**src/rtl/mem_access_unit_pkg.sv**
```systemverilog
// Shared encodings for the memory-stage access engine: size codes, mem_ctrl bit
// positions, FSM states and the alignment rule.
package mem_access_unit_pkg;

  localparam logic [1:0] SZ_WORD  = 2'b00;
  localparam logic [1:0] SZ_HALF  = 2'b01;
  localparam logic [1:0] SZ_BYTE  = 2'b10;
  localparam logic [1:0] SZ_BYTEU = 2'b11;

  localparam int unsigned MC_READ   = 0;
  localparam int unsigned MC_WRITE  = 1;
  localparam int unsigned MC_BRANCH = 2;

  typedef enum logic {
    ST_IDLE = 1'b0,
    ST_BUSY = 1'b1
  } state_e;

  function automatic logic is_aligned(input logic [1:0] size, input logic [1:0] addr_lo);
    logic ok;
    case (size)
      SZ_WORD: ok = (addr_lo == 2'b00);
      SZ_HALF: ok = (addr_lo[0] == 1'b0);
      default: ok = 1'b1;
    endcase
    return ok;
  endfunction

  // Lane offset actually used: halves ignore addr[0], words always start at lane 0.
  function automatic logic [1:0] lane_off(input logic [1:0] size, input logic [1:0] addr_lo);
    logic [1:0] off;
    case (size)
      SZ_WORD: off = 2'b00;
      SZ_HALF: off = {addr_lo[1], 1'b0};
      default: off = addr_lo;
    endcase
    return off;
  endfunction

endpackage

```
**src/rtl/mem_access_unit_lane_align.sv**
```systemverilog
// mem_lane_align: byte enables and store replication for the request side,
// lane extraction and sign/zero extension for the load side.
module mem_lane_align
  import mem_access_unit_pkg::*;
(
  input  logic [1:0]  size_i,
  input  logic [1:0]  addr_lo_i,
  input  logic [31:0] wdata_i,
  output logic [3:0]  be_o,
  output logic [31:0] wdata_o,
  input  logic [1:0]  ld_size_i,
  input  logic [1:0]  ld_addr_lo_i,
  input  logic [31:0] rdata_i,
  output logic [31:0] rdata_o
);

  logic [1:0]  st_off_s;
  logic [1:0]  ld_off_s;
  logic [31:0] shifted_s;

  assign st_off_s  = lane_off(size_i, addr_lo_i);
  assign ld_off_s  = lane_off(ld_size_i, ld_addr_lo_i);
  assign shifted_s = rdata_i >> {ld_off_s, 3'b000};

  // Request-side enables and replicated store data.
  always_comb begin
    be_o    = 4'b0000;
    wdata_o = 32'h0000_0000;
    case (size_i)
      SZ_WORD: begin
        be_o    = 4'b1111;
        wdata_o = wdata_i;
      end
      SZ_HALF: begin
        be_o    = 4'b0011 << st_off_s;
        wdata_o = {2{wdata_i[15:0]}};
      end
      SZ_BYTE, SZ_BYTEU: begin
        be_o    = 4'b0001 << st_off_s;
        wdata_o = {4{wdata_i[7:0]}};
      end
      default: begin
        be_o    = 4'b0000;
        wdata_o = 32'h0000_0000;
      end
    endcase
  end

  // Load-side extraction from the lane recorded with the request.
  always_comb begin
    rdata_o = 32'h0000_0000;
    case (ld_size_i)
      SZ_WORD:  rdata_o = rdata_i;
      SZ_HALF:  rdata_o = {{16{shifted_s[15]}}, shifted_s[15:0]};
      SZ_BYTE:  rdata_o = {{24{shifted_s[7]}}, shifted_s[7:0]};
      SZ_BYTEU: rdata_o = {24'h00_0000, shifted_s[7:0]};
      default:  rdata_o = 32'h0000_0000;
    endcase
  end

endmodule

```
**src/rtl/mem_access_unit.sv**
```systemverilog
// mem_access_unit: memory-stage req/ack engine with stall and load extraction.
// Define MEM_ALIGN_EXC_EN to trap misaligned accesses instead of issuing them.
module mem_access_unit
  import mem_access_unit_pkg::*;
#(
  parameter bit IDLE_ON_RESET = 1'b1
)
(
  input  logic        CLK,
  input  logic        RESET,
  input  logic [2:0]  mem_ctrl_i,
  input  logic [1:0]  size_i,
  input  logic [31:0] addr_i,
  input  logic [31:0] wdata_i,
  input  logic [31:0] bus_rdata_i,
  input  logic        bus_ack_i,
  output logic        bus_req_o,
  output logic        bus_we_o,
  output logic [31:0] bus_addr_o,
  output logic [3:0]  bus_be_o,
  output logic [31:0] bus_wdata_o,
  output logic        stall_o,
  output logic [31:0] rdata_o,
  output logic        rdata_valid_o,
  output logic        exc_align_o,
  output logic [31:0] exc_addr_o
);

  state_e      state_q, state_d;
  logic        req_s, is_write_s, aligned_s, stall_s, rst_active_s;
  logic        unused_branch_s;
  logic [3:0]  be_s;
  logic [31:0] wdata_rep_s, ld_data_s;

  logic        bus_req_q, bus_req_d;
  logic        bus_we_q, bus_we_d;
  logic [31:0] bus_addr_q, bus_addr_d;
  logic [3:0]  bus_be_q, bus_be_d;
  logic [31:0] bus_wdata_q, bus_wdata_d;
  logic [1:0]  ld_size_q, ld_size_d;
  logic [1:0]  ld_lo_q, ld_lo_d;
  logic [31:0] rdata_q, rdata_d;
  logic        rdata_valid_q, rdata_valid_d;

  assign req_s           = mem_ctrl_i[MC_READ] | mem_ctrl_i[MC_WRITE];
  assign is_write_s      = mem_ctrl_i[MC_WRITE];
  assign unused_branch_s = mem_ctrl_i[MC_BRANCH];
  assign rst_active_s    = ~RESET & IDLE_ON_RESET;

`ifdef MEM_ALIGN_EXC_EN
  logic        exc_align_q, exc_align_d;
  logic [31:0] exc_addr_q, exc_addr_d;
  assign aligned_s = is_aligned(size_i, addr_i[1:0]);
`else
  assign aligned_s = 1'b1;
`endif

  mem_lane_align u_lane (
    .size_i       (size_i),
    .addr_lo_i    (addr_i[1:0]),
    .wdata_i      (wdata_i),
    .be_o         (be_s),
    .wdata_o      (wdata_rep_s),
    .ld_size_i    (ld_size_q),
    .ld_addr_lo_i (ld_lo_q),
    .rdata_i      (bus_rdata_i),
    .rdata_o      (ld_data_s)
  );

  // FSM state register.
  always_ff @(posedge CLK or negedge RESET) begin
    if (!RESET) begin
      state_q <= ST_IDLE;
    end else begin
      state_q <= state_d;
    end
  end

  // FSM next state.
  always_comb begin
    state_d = state_q;
    case (state_q)
      ST_IDLE: begin
        if (req_s && aligned_s) state_d = ST_BUSY;
        else                    state_d = ST_IDLE;
      end
      ST_BUSY: begin
        if (bus_ack_i) state_d = ST_IDLE;
        else           state_d = ST_BUSY;
      end
      default: state_d = ST_IDLE;
    endcase
  end

  // FSM outputs: stall plus next values of the registered bus and result outputs.
  always_comb begin
    stall_s       = 1'b0;
    bus_req_d     = bus_req_q;
    bus_we_d      = bus_we_q;
    bus_addr_d    = bus_addr_q;
    bus_be_d      = bus_be_q;
    bus_wdata_d   = bus_wdata_q;
    ld_size_d     = ld_size_q;
    ld_lo_d       = ld_lo_q;
    rdata_d       = rdata_q;
    rdata_valid_d = 1'b0;
`ifdef MEM_ALIGN_EXC_EN
    exc_align_d   = 1'b0;
    exc_addr_d    = exc_addr_q;
`endif
    case (state_q)
      ST_IDLE: begin
        if (req_s && aligned_s) begin
          stall_s     = 1'b1;
          bus_req_d   = 1'b1;
          bus_we_d    = is_write_s;
          bus_addr_d  = {addr_i[31:2], 2'b00};
          bus_be_d    = be_s;
          bus_wdata_d = wdata_rep_s;
          ld_size_d   = size_i;
          ld_lo_d     = addr_i[1:0];
`ifdef MEM_ALIGN_EXC_EN
        end else if (req_s) begin
          exc_align_d = 1'b1;
          exc_addr_d  = addr_i;
`endif
        end else begin
          bus_req_d = 1'b0;
        end
      end
      ST_BUSY: begin
        if (bus_ack_i) begin
          bus_req_d = 1'b0;
          if (!bus_we_q) begin
            rdata_valid_d = 1'b1;
            rdata_d       = ld_data_s;
          end else begin
            rdata_valid_d = 1'b0;
          end
        end else begin
          stall_s   = 1'b1;
          bus_req_d = 1'b1;
        end
      end
      default: begin
        stall_s   = 1'b0;
        bus_req_d = 1'b0;
      end
    endcase
  end

  // Registered outputs, cleared asynchronously so an abandoned access vanishes at once.
  always_ff @(posedge CLK or negedge RESET) begin
    if (!RESET) begin
      bus_req_q     <= 1'b0;
      bus_we_q      <= 1'b0;
      bus_addr_q    <= 32'h0000_0000;
      bus_be_q      <= 4'b0000;
      bus_wdata_q   <= 32'h0000_0000;
      ld_size_q     <= SZ_WORD;
      ld_lo_q       <= 2'b00;
      rdata_q       <= 32'h0000_0000;
      rdata_valid_q <= 1'b0;
    end else begin
      bus_req_q     <= bus_req_d;
      bus_we_q      <= bus_we_d;
      bus_addr_q    <= bus_addr_d;
      bus_be_q      <= bus_be_d;
      bus_wdata_q   <= bus_wdata_d;
      ld_size_q     <= ld_size_d;
      ld_lo_q       <= ld_lo_d;
      rdata_q       <= rdata_d;
      rdata_valid_q <= rdata_valid_d;
    end
  end

`ifdef MEM_ALIGN_EXC_EN
  // Misalignment exception registers.
  always_ff @(posedge CLK or negedge RESET) begin
    if (!RESET) begin
      exc_align_q <= 1'b0;
      exc_addr_q  <= 32'h0000_0000;
    end else begin
      exc_align_q <= exc_align_d;
      exc_addr_q  <= exc_addr_d;
    end
  end
  assign exc_align_o = exc_align_q;
  assign exc_addr_o  = exc_addr_q;
`else
  assign exc_align_o = 1'b0;
  assign exc_addr_o  = 32'h0000_0000;
`endif

  assign bus_req_o     = bus_req_q;
  assign bus_we_o      = bus_we_q;
  assign bus_addr_o    = bus_addr_q;
  assign bus_be_o      = bus_be_q;
  assign bus_wdata_o   = bus_wdata_q;
  assign rdata_o       = rdata_q;
  assign rdata_valid_o = rdata_valid_q;
  assign stall_o       = ~rst_active_s & stall_s;

endmodule

```
**config.mk**
```make
export PLATFORM = ihp-sg13g2
export DESIGN_NAME = mem_access_unit
export DESIGN_NICKNAME = d
export VERILOG_FILES = /design/src/rtl/mem_access_unit_pkg.sv /design/src/rtl/mem_access_unit_lane_align.sv /design/src/rtl/mem_access_unit.sv
export SDC_FILE = /design/constraint.sdc
export NUM_CORES = 1
export LEC_CHECK = 0
export BUFFER_PORTS_ARGS = -buffer_cell sg13g2_buf_4
export CORE_UTILIZATION = 38
export DETAILED_ROUTE_END_ITERATION = 6
export PLACE_DENSITY = 0.66
export SYNTH_ARGS = -nofsm -noshare
export SYNTH_HDL_FRONTEND = slang
export SYNTH_SLANG_ARGS = --single-unit
```
**constraint.sdc**
```tcl
create_clock -name CLK -period 1.5 [get_ports CLK]
set_input_delay 0.3 -clock CLK [delete_from_list [all_inputs] [get_ports CLK]]
set_output_delay 0.3 -clock CLK [all_outputs]
set_load 0.02 [all_outputs]
```
Word level (Yosys, flattened, before mapping)
Cells that the tools add are included.

Bits in registers: 105. Logic and storage cells: 38. Input bits: 104.

Mux-type cells: 11. Bitwise operators: 4. Reductions and logical operators: 5. Equality and inequality tests: 6. Shifts and indexed selects: 3.

Operator list (count): 32-bit case mux with 4 select lines (1); 32-bit case mux with 3 select lines (1); 32-bit by 5-bit >> shifter with 16-bit output (1); 4-bit case mux with 3 select lines (1); 2-bit == test, second input constant (4); 2-bit case mux with 2 select lines (2); 1-bit 2-to-1 mux (5); 2-bit by 1-bit == test with 1-bit output, second input constant (2); 2-bit zero test (2); 1-bit by 2-bit << shifter with 4-bit output, first input constant (1); 2-bit by 2-bit << shifter with 4-bit output, first input constant (1); 3-bit AND reduction (1); 1-bit inverter (2); 1-bit case mux with 2 select lines (1); 2-bit AND reduction (1); 2-bit OR reduction (1); 1-bit bitwise AND (1); 1-bit bitwise OR (1).

Longest topological paths before layout
Gate-level depths: netlist (run 1).

Depth in word-level cells: 4. Gate-level depth with buffers: 7.

Cells and area by module
Synthesis (run 1) repeated with hierarchy kept, for this count alone.

Cells, all modules: 405. Area, all modules: 9503.7 µm².

By module, submodules not included: mem_access_unit (cells an instance 264, times used 1, sequential area each 5143.8 µm², area each 7607.8 µm²); mem_lane_align (cells an instance 141, times used 1, sequential area each 0.0 µm², area each 1895.9 µm²).

Worst setup path after synthesis (run 1)
Ideal clock, no wire load.

Kind: reg-to-reg. Start: register ld_size_q[1]. End: register rdata_q[3], in the netlist rdata_o[3]. Library setup time: 0.122 ns. Data required time: 1.378 ns. Slack: 0.454 ns. Arrival: 0.924 ns. Path buffers: 2. Clock period less this slack: 1.046 ns. Stages on the path, launching flop included: 6. Cells stage by stage: dfrbpq_1 o21ai_1 buf_4 buf_2 mux4_1 mux2_1.

Word-level cells in the longest chain between the ends: 4. Elaborated cells on any way between the ends: 7. Those cells by class: eq/ne (3); shift (1); mux (2); reduce/logical (1).

RTL lines: start, declared (RTL line mem_access_unit.sv:40) `logic [1:0] ld_size_q, ld_size_d;`; start signal, assigned (RTL line mem_access_unit.sv:170) `ld_size_q <= ld_size_d;`; 2-bit by 1-bit == test with 1-bit output / 2-bit zero test (equally long branches) (RTL line mem_access_unit_pkg.sv:32, mem_access_unit_lane_align.sv:52); 2-bit case mux with 2 select lines (RTL line mem_access_unit_pkg.sv:32) `case (size)`; 32-bit by 5-bit >> shifter with 16-bit output (RTL line mem_access_unit_lane_align.sv:23) `assign shifted_s = rdata_i >> {ld_off_s, 3'b000};`; 32-bit case mux with 4 select lines (*) (RTL line mem_access_unit_lane_align.sv:52) `case (ld_size_i)`; end signal, assigned (RTL line mem_access_unit.sv:172) `rdata_q <= rdata_d;`; end, declared (RTL line mem_access_unit.sv:42) `logic [31:0] rdata_q, rdata_d;`.

Every way passes the cells marked *; elsewhere a longest branch is shown, timed or not. A chain may end at the register's enable or synchronous reset.

Worst setup path after layout (run 1)
Start: register ld_size_q[1]. End: register rdata_q[22], in the netlist rdata_o[22].

The elaborated chain is that of the path after synthesis.

==> key figures, run 1 <==
Hold path
  • Worst hold path class: input port to register
  • Hold path depth: 2
  • Hold path start: bus_ack_i
  • Hold Crit Endpoint: bus_req_o

GRT
  • Antenna violations before repair: 0
  • Vias in the first global route: 4698
  • Overall Global Routing Usage: 8.26%
  • Largest net degree at the start of global routing: 17
  • First-pass GRT wire length: 33.7 mm
  • Total gr overflow: 0

Detailed routing
  • Pre-antenna DRT Iters: 4
  • Drc violations: 0
  • Via density: 5.54
  • Routed Antenna Nets: 0
  • Iter 0 DRT Violations: 130
  • Avg WL per Cell: 29.9 um
  • WL final: 22.9 mm
  • Total number of vias: 4248

Power
  • Sequential share of power: 50.2%
  • Power Internal: 7860 uW
  • Leak: 0.762 uW
  • Combinational group share of total power: 26.5%
  • Switch share: 23.8%
  • Worst IR drop on VDD: 8220 uV
  • Switching Power: 2460 uW
  • Power per Cell Area: 781 nW/um2
  • Clock power share: 23.3%

Layout
  • Area growth, synth to finish: 42.4%
  • Nets: 866
  • Share of cells above drive strength 1: 30.2%
  • Finished Cell Area: 13200 um2
  • Filler cells: 1248
  • Number of antenna repair diodes: 0

Placement
  • Port buffer count: 204
  • Worst slack at placement: 0.177 ns
  • DPL Wire Length: 19.5 mm
  • Area after DPL: 12400 um2
  • GP Congestion: 0.585

Clock network
  • Worst-Skew Late Latency: 0.29 ns
  • Setup Fix Bufs, Post-CTS: 0
  • Clock transition at path regs: 0.03 ns
  • TritonCTS clock tree: built
  • Total CTS buffers: 17
  • # resized after CTS: 0
  • Hold Buf Count CTS: 0
  • # clock sinks: 105
  • CTS H-tree lvls: 4
  • Clock Tree Root: buf_8
  • Largest buffer count on any clock path: 2

Setup path
  • Crit path cell chain: o21ai_1 > a22oi_1 > a221oi_1 > buf_1 > buf_1 > a22oi_1
  • CP Capture Type: register
  • Setup CP Type: register to register
  • Max stage delay on crit path: 0.23 ns
  • Reg2reg start: ld_size_q[1]
  • Slowest CP cell: dfrbpq_1
  • R2R Setup Slk: 0.19 ns
  • CP max FO: 8
  • Critical path required time: 1.66 ns
  • Arrival time worst endpoint: 1.47 ns
  • RR Endpoint: rdata_o[22]
  • R2R cell count: 6
  • Crit start category: register

Timing
  • Final Hold Fails: 0
  • Fin crit share: 87.0%
  • Min Tclk post-route: 1.31 ns
  • Final setup viols: 0
  • Max-fanout violation count: 1
  • Setup_tns: 0 ns
  • Headroom to the max-slew limit: 87.3%
  • Max-slew violations: 0
  • Actual slew at the worst max-slew pin: 0.318 ns
  • Setup ws final: 0.195 ns
  • Upper clock frequency limit: 0.766 GHz
  • Clock skew: 0.00308 ns
  • RSZ-0062 raised after global routing: no

Flow run
  • Max Cap Viol: 0

Synth
  • Synthesized flop and latch total: 105
  • Synth area leaders: dfrbpq_1, mux2_1, buf_1
  • Mapped Cells: 510
  • Top cells by count, synth: dfrbpq_1, buf_1, inv_1
  • Synth Flop Type: dfrbpq_1
  • Register area share after synthesis: 55.4%
  • Synth warnings: 1
  • Count leader, synth: dfrbpq_1
  • Top cell type by total area after synthesis: dfrbpq_1
  • Share of the synthesized area in the top cell type: 55.4%
  • Post-synth cell types: 26
  • Synthesized area: 9290 um2
  • Syn Area/Cell: 18.2 um2

Status
  • Outcome: finished with violations
  • Failing checks: max-fanout violations

Floorplan
  • Tap cells: 0
  • Starting Density: 39.4%
  • CORE AREA: 23600 um2
  • DIE HEIGHT: 191 um
  • I/O pin count: 241
  • Die width: 191 um
  • Die area: 36600 um2
  • Num rows: 40
layout by cell type, fill, tap and decap left out, types with 7 or more instances in the layout:
cell type	n
buf_4	204
dfrbpq_1	105
buf_1	59
inv_1	58
mux2_1	48
o21ai_1	44
a21oi_1	41
nand2_1	39
tielo	35
a22oi_1	32
a21o_1	18
nor2b_1	17
buf_16	16
nand2b_1	9
buf_2	8
mux4_1	7
cell families (layout without fill, tap and decap cells):
| family | count (synthesis) | count (layout) | share of synthesized area, % |
|---|---|---|---|
| AOI/OAI and AO/OA | 140 | 140 | 15.3 |
| and+or+nand+nor | 84 | 84 | 7.50 |
| buffers and inverters | 125 | 348 | 9.48 |
| other | 1 | 35 | 0.0782 |
| DFF | 105 | 105 | 55.4 |
| muxes | 55 | 55 | 12.3 |
metal layers:
metal	part of all wire, %	wire length (um)	global-route usage [%]
Metal2	49	11100	18.2
Metal3	50	11400	15.0
Metal4	1.3	307	0
Metal5	0	0	0
final cells by class:
class / count / area, um2 / share of cell area, %
clock buffers: 17 / 749 / 5.67
clock inverters: 7 / 38.1 / 0.288
inverters: 51 / 278 / 2.10
multi-input cells: 279 / 3260 / 24.6
flip-flops and latches: 105 / 5140 / 38.9
tie cells: 35 / 254 / 1.92
repair buffers: 273 / 3510 / 26.5
state kept, by name, summed over array words and instances, names as in the netlist, 2 cells and up:
register and count:
ld_lo_q 2, ld_size_q 2, bus_be_o 4, bus_addr_o 30, rdata_o 32, bus_wdata_o 32
per-stage QoR:
| stage | cells | util (%) | hold WS (ns) | total power [uW] |
|---|---|---|---|---|
| 2_1_floorplan | 544 | - | 0.322 | 6470 |
| 3_3_place_gp | 743 | 52.7 | 0.277 | 7930 |
| 3_5_place_dp | 743 | 52.7 | 0.279 | 7980 |
| 4_1_cts | 767 | 56.1 | 0.163 | 10400 |
| 5_1_grt | 767 | 56.1 | 0.166 | 10800 |
| 6_report | 767 | 56.1 | 0.179 | 10300 |
worst max-delay path, delay by kind of cell, from the launching register on:
family                 cells  cell delay [ns]
buffers and inverters      2             0.36
AOI/OAI and AO/OA          4             0.60
DFF                        1             0.23
power by group through the flow:
| stage | combinational, uW | sequential (uW) | clock [uW] |
|---|---|---|---|
| 2_1_floorplan | 924 | 5540 | 0 |
| 3_3_place_gp | 2740 | 5190 | 0 |
| 3_5_place_dp | 2770 | 5210 | 0 |
| 4_1_cts | 2770 | 5190 | 2460 |
| 5_1_grt | 2930 | 5260 | 2560 |
| 6_report | 2740 | 5180 | 2410 |
how the worst max path moves through the flow:
stage	startpoint	to	cells after the start
after floorplan	ld_size_q[1]	rdata_o[3]	5
after global placement	bus_ack_i	rdata_o[21]	6
after detailed placement	bus_ack_i	rdata_o[9]	6
after CTS	ld_size_q[1]	rdata_o[22]	6
after global routing	ld_size_q[1]	rdata_o[22]	6
final	ld_size_q[1]	rdata_o[22]	6
Note: power is estimated with default switching activity, not from simulation.
==> inputs of run 2 (changes only) <==
--- a/config.mk
+++ b/config.mk
@@ -5,10 +5,10 @@
 export SDC_FILE = /design/constraint.sdc
 export NUM_CORES = 1
 export LEC_CHECK = 0
-export BUFFER_PORTS_ARGS = -buffer_cell sg13g2_buf_4
 export CORE_UTILIZATION = 38
 export DETAILED_ROUTE_END_ITERATION = 6
-export PLACE_DENSITY = 0.66
+export DONT_BUFFER_PORTS = 1
+export PLACE_DENSITY_LB_ADDON = 0.15
 export SYNTH_ARGS = -nofsm -noshare
 export SYNTH_HDL_FRONTEND = slang
 export SYNTH_SLANG_ARGS = --single-unit
==> key figures, run 2 (same netlist as run 1, synthesis figures left out) <==
Status
  • Outcome: finished with violations
  • Failing checks: max-fanout violations

Power
  • Power per Cell Area: 915 nW/um2
  • Switching Power: 2220 uW
  • Combinational group share of total power: 11.6%
  • Power Internal: 7020 uW
  • Switch share: 24.1%
  • Sequential share of power: 62.1%
  • Leak: 0.904 uW
  • Clock power share: 26.3%
  • Worst IR drop on VDD: 12900 uV

Setup path
  • Crit. Startpoint: ld_size_q[0]
  • Reg2reg start: ld_size_q[0]
  • Setup CP Type: register to register
  • Critical path required time: 1.67 ns
  • CP Capture Type: register
  • Crit start category: register
  • Arrival time worst endpoint: 1.50 ns
  • CP max FO: 8

Timing
  • Clock skew: 0.00419 ns
  • Max-slew violations: 0
  • Fin crit share: 88.8%
  • WHS: 0.102 ns
  • Headroom to the max-slew limit: 86.6%
  • Max-fanout violation count: 1
  • Final setup viols: 0
  • Final Hold Fails: 0
  • Actual slew at the worst max-slew pin: 0.336 ns
  • Min Tclk post-route: 1.33 ns
  • Upper clock frequency limit: 0.751 GHz
  • Setup_tns: 0 ns
  • RSZ-0062 raised after global routing: no

Detailed routing
  • Drc violations: 0
  • Iter 0 DRT Violations: 171
  • WL final: 21.3 mm
  • Via density: 6.63
  • Metal3 WL: 10.5 mm
  • Routed Antenna Nets: 0
  • Total number of vias: 3562
  • Pre-antenna DRT Iters: 4
  • Avg WL per Cell: 39.7 um
  • WL Metal2: 10.4 mm
  • Metal4 routed WL: 441 um

Floorplan
  • Die width: 191 um
  • I/O pin count: 241
  • Tap cells: 0
  • Num rows: 40
  • Die area: 36600 um2
  • DIE HEIGHT: 191 um
  • CORE AREA: 23600 um2
  • Starting Density: 39.4%

Hold path
  • Worst hold path class: input port to asynchronous set/reset pin

Placement
  • GP Congestion: 0.605
  • Area after DPL: 9310 um2
  • DPL Wire Length: 17.0 mm
  • Port buffer count: 0

Clock network
  • Hold Buf Count CTS: 0
  • Worst-Skew Late Latency: 0.30 ns
  • # resized after CTS: 0
  • CTS H-tree lvls: 4
  • Largest buffer count on any clock path: 2
  • Clock Tree Root: buf_8
  • # clock sinks: 105
  • Clock transition at path regs: 0.03 ns
  • Setup Fix Bufs, Post-CTS: 0
  • TritonCTS clock tree: built
  • Total CTS buffers: 17

GRT
  • Antenna violations before repair: 0
  • Overall Global Routing Usage: 7.75%
  • Largest net degree at the start of global routing: 107
  • First-pass GRT wire length: 30.6 mm
  • Total gr overflow: 0
  • Vias in the first global route: 3825

Layout
  • Share of cells above drive strength 1: 5.21%
  • Number of antenna repair diodes: 0
  • Nets: 636
  • Most common cell after layout, fill and taps aside: dfrbpq_1
  • Area growth, synth to finish: 8.73%
  • Most frequent cells in the layout: dfrbpq_1, inv_1, mux2_1, o21ai_1, a21oi_1
  • Finished Cell Area: 10100 um2

Flow run
  • Max Cap Viol: 0
==> run 2: cell types whose count changed in the layout (fill, tap and decap cells not counted), sizes merged <==
cell,previous run,this run
buf,290,60
==> run 2: worst paths after layout <==
| check | endpoint | slack (ns) | cells after the start |
|---|---|---|---|
| hold / removal | bus_addr_o[7] | 0.10 | 0 |
| setup / recovery | rdata_o[13] | 0.17 | 6 |
| setup reg to reg | rdata_o[13] | 0.17 | 6 |
| max in group asynchronous | rdata_o[18] | 1.32 | 0 |
| min in group CLK | bus_req_o | 0.11 | 1 |
| hold reg to reg | bus_wdata_o[12] | 0.35 | 2 |
==> run 2: power groups by stage <==
stage               combinational (uW)  sequential (uW)  clock (uW)
CTS                               1070             5790        2480
detailed placement                1070             5810           0
finish                            1070             5740        2430
global route                      1200             5840        2590
floorplan                          924             5540           0
global placement                  1040             5820           0
==> run 2: worst max-delay path, stage by stage, from the launching register on <==
cell and delay (ns):
dfrbpq_1 0.27, inv_1 0.16, and3_1 0.12, a221oi_1 0.23, buf_2 0.20, buf_2 0.15
a22oi_1 0.07
==> run 2: cell type report <==
cell class                      instances  area (um2)
Sequential cell                       105        5140
Fill cell                            1413       13500
Tie cell                               35         254
Multi-Input combinational cell        279        3260
Timing Repair Buffer                   43         379
Clock buffer                           17         749
Clock inverter                          7        38.1
Inverter                               51         278
==> run 2: per-stage QoR <==
stage,util (%),setup slack [ns],power (uW),cells
floorplan,-,0.454,6470,544
global route,42.8,0.0725,9630,537
detailed placement,39.5,0.173,6880,513
finish,42.8,0.168,9240,537
global placement,39.5,0.190,6860,513
CTS,42.8,0.164,9340,537
==> run 2: metal layers <==
metal	global-route usage [%]	up-vias	part of all wire [%]
Metal5	0	-	0
Metal1	-	1802	-
Metal3	13.6	54	49
Metal2	17.8	1706	49
Metal4	0	0	2.1
==> inputs of run 3 (changes only) <==
--- a/config.mk
+++ b/config.mk
@@ -8,7 +8,7 @@
 export CORE_UTILIZATION = 38
 export DETAILED_ROUTE_END_ITERATION = 6
 export DONT_BUFFER_PORTS = 1
-export PLACE_DENSITY_LB_ADDON = 0.15
+export PLACE_DENSITY = 0.58
 export SYNTH_ARGS = -nofsm -noshare
 export SYNTH_HDL_FRONTEND = slang
 export SYNTH_SLANG_ARGS = --single-unit
==> key figures, run 3 (same netlist as run 1, synthesis figures left out) <==
Status
  • Outcome: finished with violations
  • Failing checks: max-fanout violations

Hold path
  • Worst hold path class: input port to register
  • Hold path depth: 2

Timing
  • Min Tclk post-route: 1.39 ns
  • Final setup viols: 0
  • Actual slew at the worst max-slew pin: 0.331 ns
  • Setup ws final: 0.111 ns
  • Setup_tns: 0 ns
  • Max-slew violations: 0
  • Fin crit share: 92.6%
  • RSZ-0062 raised after global routing: no
  • Clock skew: 0.00257 ns
  • WHS: 0.0988 ns
  • Max-fanout violation count: 1
  • Headroom to the max-slew limit: 86.8%
  • Final Hold Fails: 0
  • Upper clock frequency limit: 0.720 GHz

GRT
  • First-pass GRT wire length: 29.9 mm
  • Vias in the first global route: 3770
  • Overall Global Routing Usage: 7.53%
  • Largest net degree at the start of global routing: 107
  • Antenna violations before repair: 0
  • Total gr overflow: 0

Floorplan
  • Die area: 36600 um2
  • Die width: 191 um
  • Num rows: 40
  • Starting Density: 39.4%
  • CORE AREA: 23600 um2
  • I/O pin count: 241
  • DIE HEIGHT: 191 um
  • Tap cells: 0

Detailed routing
  • WL final: 20.8 mm
  • Routed Antenna Nets: 0
  • Iter 0 DRT Violations: 145
  • Pre-antenna DRT Iters: 4
  • Via density: 6.59
  • Drc violations: 0
  • Total number of vias: 3512
  • Avg WL per Cell: 39.1 um

Setup path
  • CP Depth: 6
  • Slowest CP cell: dfrbpq_1
  • Critical path's top delay family: compound AO/OA/AOI/OAI gates
  • Max stage delay on crit path: 0.26 ns
  • Setup CP Type: register to register
  • CP Capture Type: register
  • Crit path cell chain: and2_1 > a22oi_1 > a221oi_1 > buf_1 > buf_1 > a22oi_1
  • Arrival time worst endpoint: 1.56 ns
  • CP max FO: 8
  • Crit start category: register
  • R2R cell count: 6
  • Critical path required time: 1.67 ns
  • Buf/Inv on CP: 2

Power
  • Sequential share of power: 62.2%
  • Worst IR drop on VDD: 9160 uV
  • Leak: 0.908 uW
  • Clock power share: 26.3%
  • Switching Power: 2220 uW
  • Switch share: 24.1%
  • Combinational group share of total power: 11.5%
  • Power per Cell Area: 917 nW/um2
  • Power Internal: 7010 uW

Layout
  • Most common cell after layout, fill and taps aside: dfrbpq_1
  • Area growth, synth to finish: 8.48%
  • Post-route insts no fill: 533
  • Nets: 632
  • Finished Cell Area: 10100 um2
  • Most frequent cells in the layout: dfrbpq_1, inv_1, mux2_1, o21ai_1, a21oi_1
  • Number of antenna repair diodes: 0
  • Share of cells above drive strength 1: 5.25%

Clock network
  • CTS H-tree lvls: 4
  • # clock sinks: 105
  • Setup Fix Bufs, Post-CTS: 0
  • Total CTS buffers: 17
  • Clock transition at path regs: 0.03 ns
  • # resized after CTS: 0
  • TritonCTS clock tree: built
  • Largest buffer count on any clock path: 2
  • Worst-Skew Late Latency: 0.30 ns
  • Clock Tree Root: buf_8
  • Hold Buf Count CTS: 0

Placement
  • Area after DPL: 9290 um2
  • GP Congestion: 0.596
  • Port buffer count: 0
  • DPL Wire Length: 16.7 mm
  • Worst slack at placement: 0.133 ns
  • Post-placement cell count: 509

Flow run
  • Max Cap Viol: 0
run 3: layout make-up:
class / count / area (um2)
Tie cell: 35 / 254
Inverter: 51 / 278
Sequential cell: 105 / 5140
Fill cell: 1393 / 13500
Multi-Input combinational cell: 279 / 3260
Timing Repair Buffer: 39 / 356
Clock buffer: 17 / 749
Clock inverter: 7 / 38.1
run 3: worst reg2reg max path, stage delays in order, from the launching register on:
cell and delay [ns]:
dfrbpq_1 0.26, and2_1 0.23, a22oi_1 0.14, a221oi_1 0.21, buf_1 0.18, buf_1 0.15, a22oi_1 0.08
run 3: stage by stage:
stage,utilization [%],power [uW]
2_1_floorplan,-,6470
3_3_place_gp,39.3,6840
3_5_place_dp,39.4,6870
4_1_cts,42.7,9320
5_1_grt,42.7,9610
6_report,42.7,9240
run 3: power by group through the flow:
stage,Sequential (uW),Combinational (uW),Clock [uW]
floorplan,5540,924,0
global placement,5810,1020,0
detailed placement,5810,1060,0
CTS,5790,1060,2470
global route,5850,1190,2570
finish,5740,1070,2430
run 3: worst paths after layout:
| check | end | start | slack (ns) |
|---|---|---|---|
| hold / removal | ld_lo_q[1] | addr_i[1] | 0.1 |
| setup reg to reg | rdata_o[30] | ld_size_q[0] | 0.11 |
| max in group asynchronous | rdata_o[18] | RESET | 1.34 |
| min in group asynchronous | bus_addr_o[21] | RESET | 0.11 |
| setup / recovery | rdata_o[30] | ld_size_q[0] | 0.11 |
| hold reg to reg | bus_wdata_o[25] | bus_wdata_o[25] | 0.35 |
run 3: per-layer routing:
layer | part of all wire (%) | GRT usage (%) | wire length [um]
Metal5 | 0.062 | 0 | 13
Metal3 | 50 | 13.6 | 10500
Metal2 | 48 | 16.8 | 10000
Metal4 | 1.5 | 0 | 312
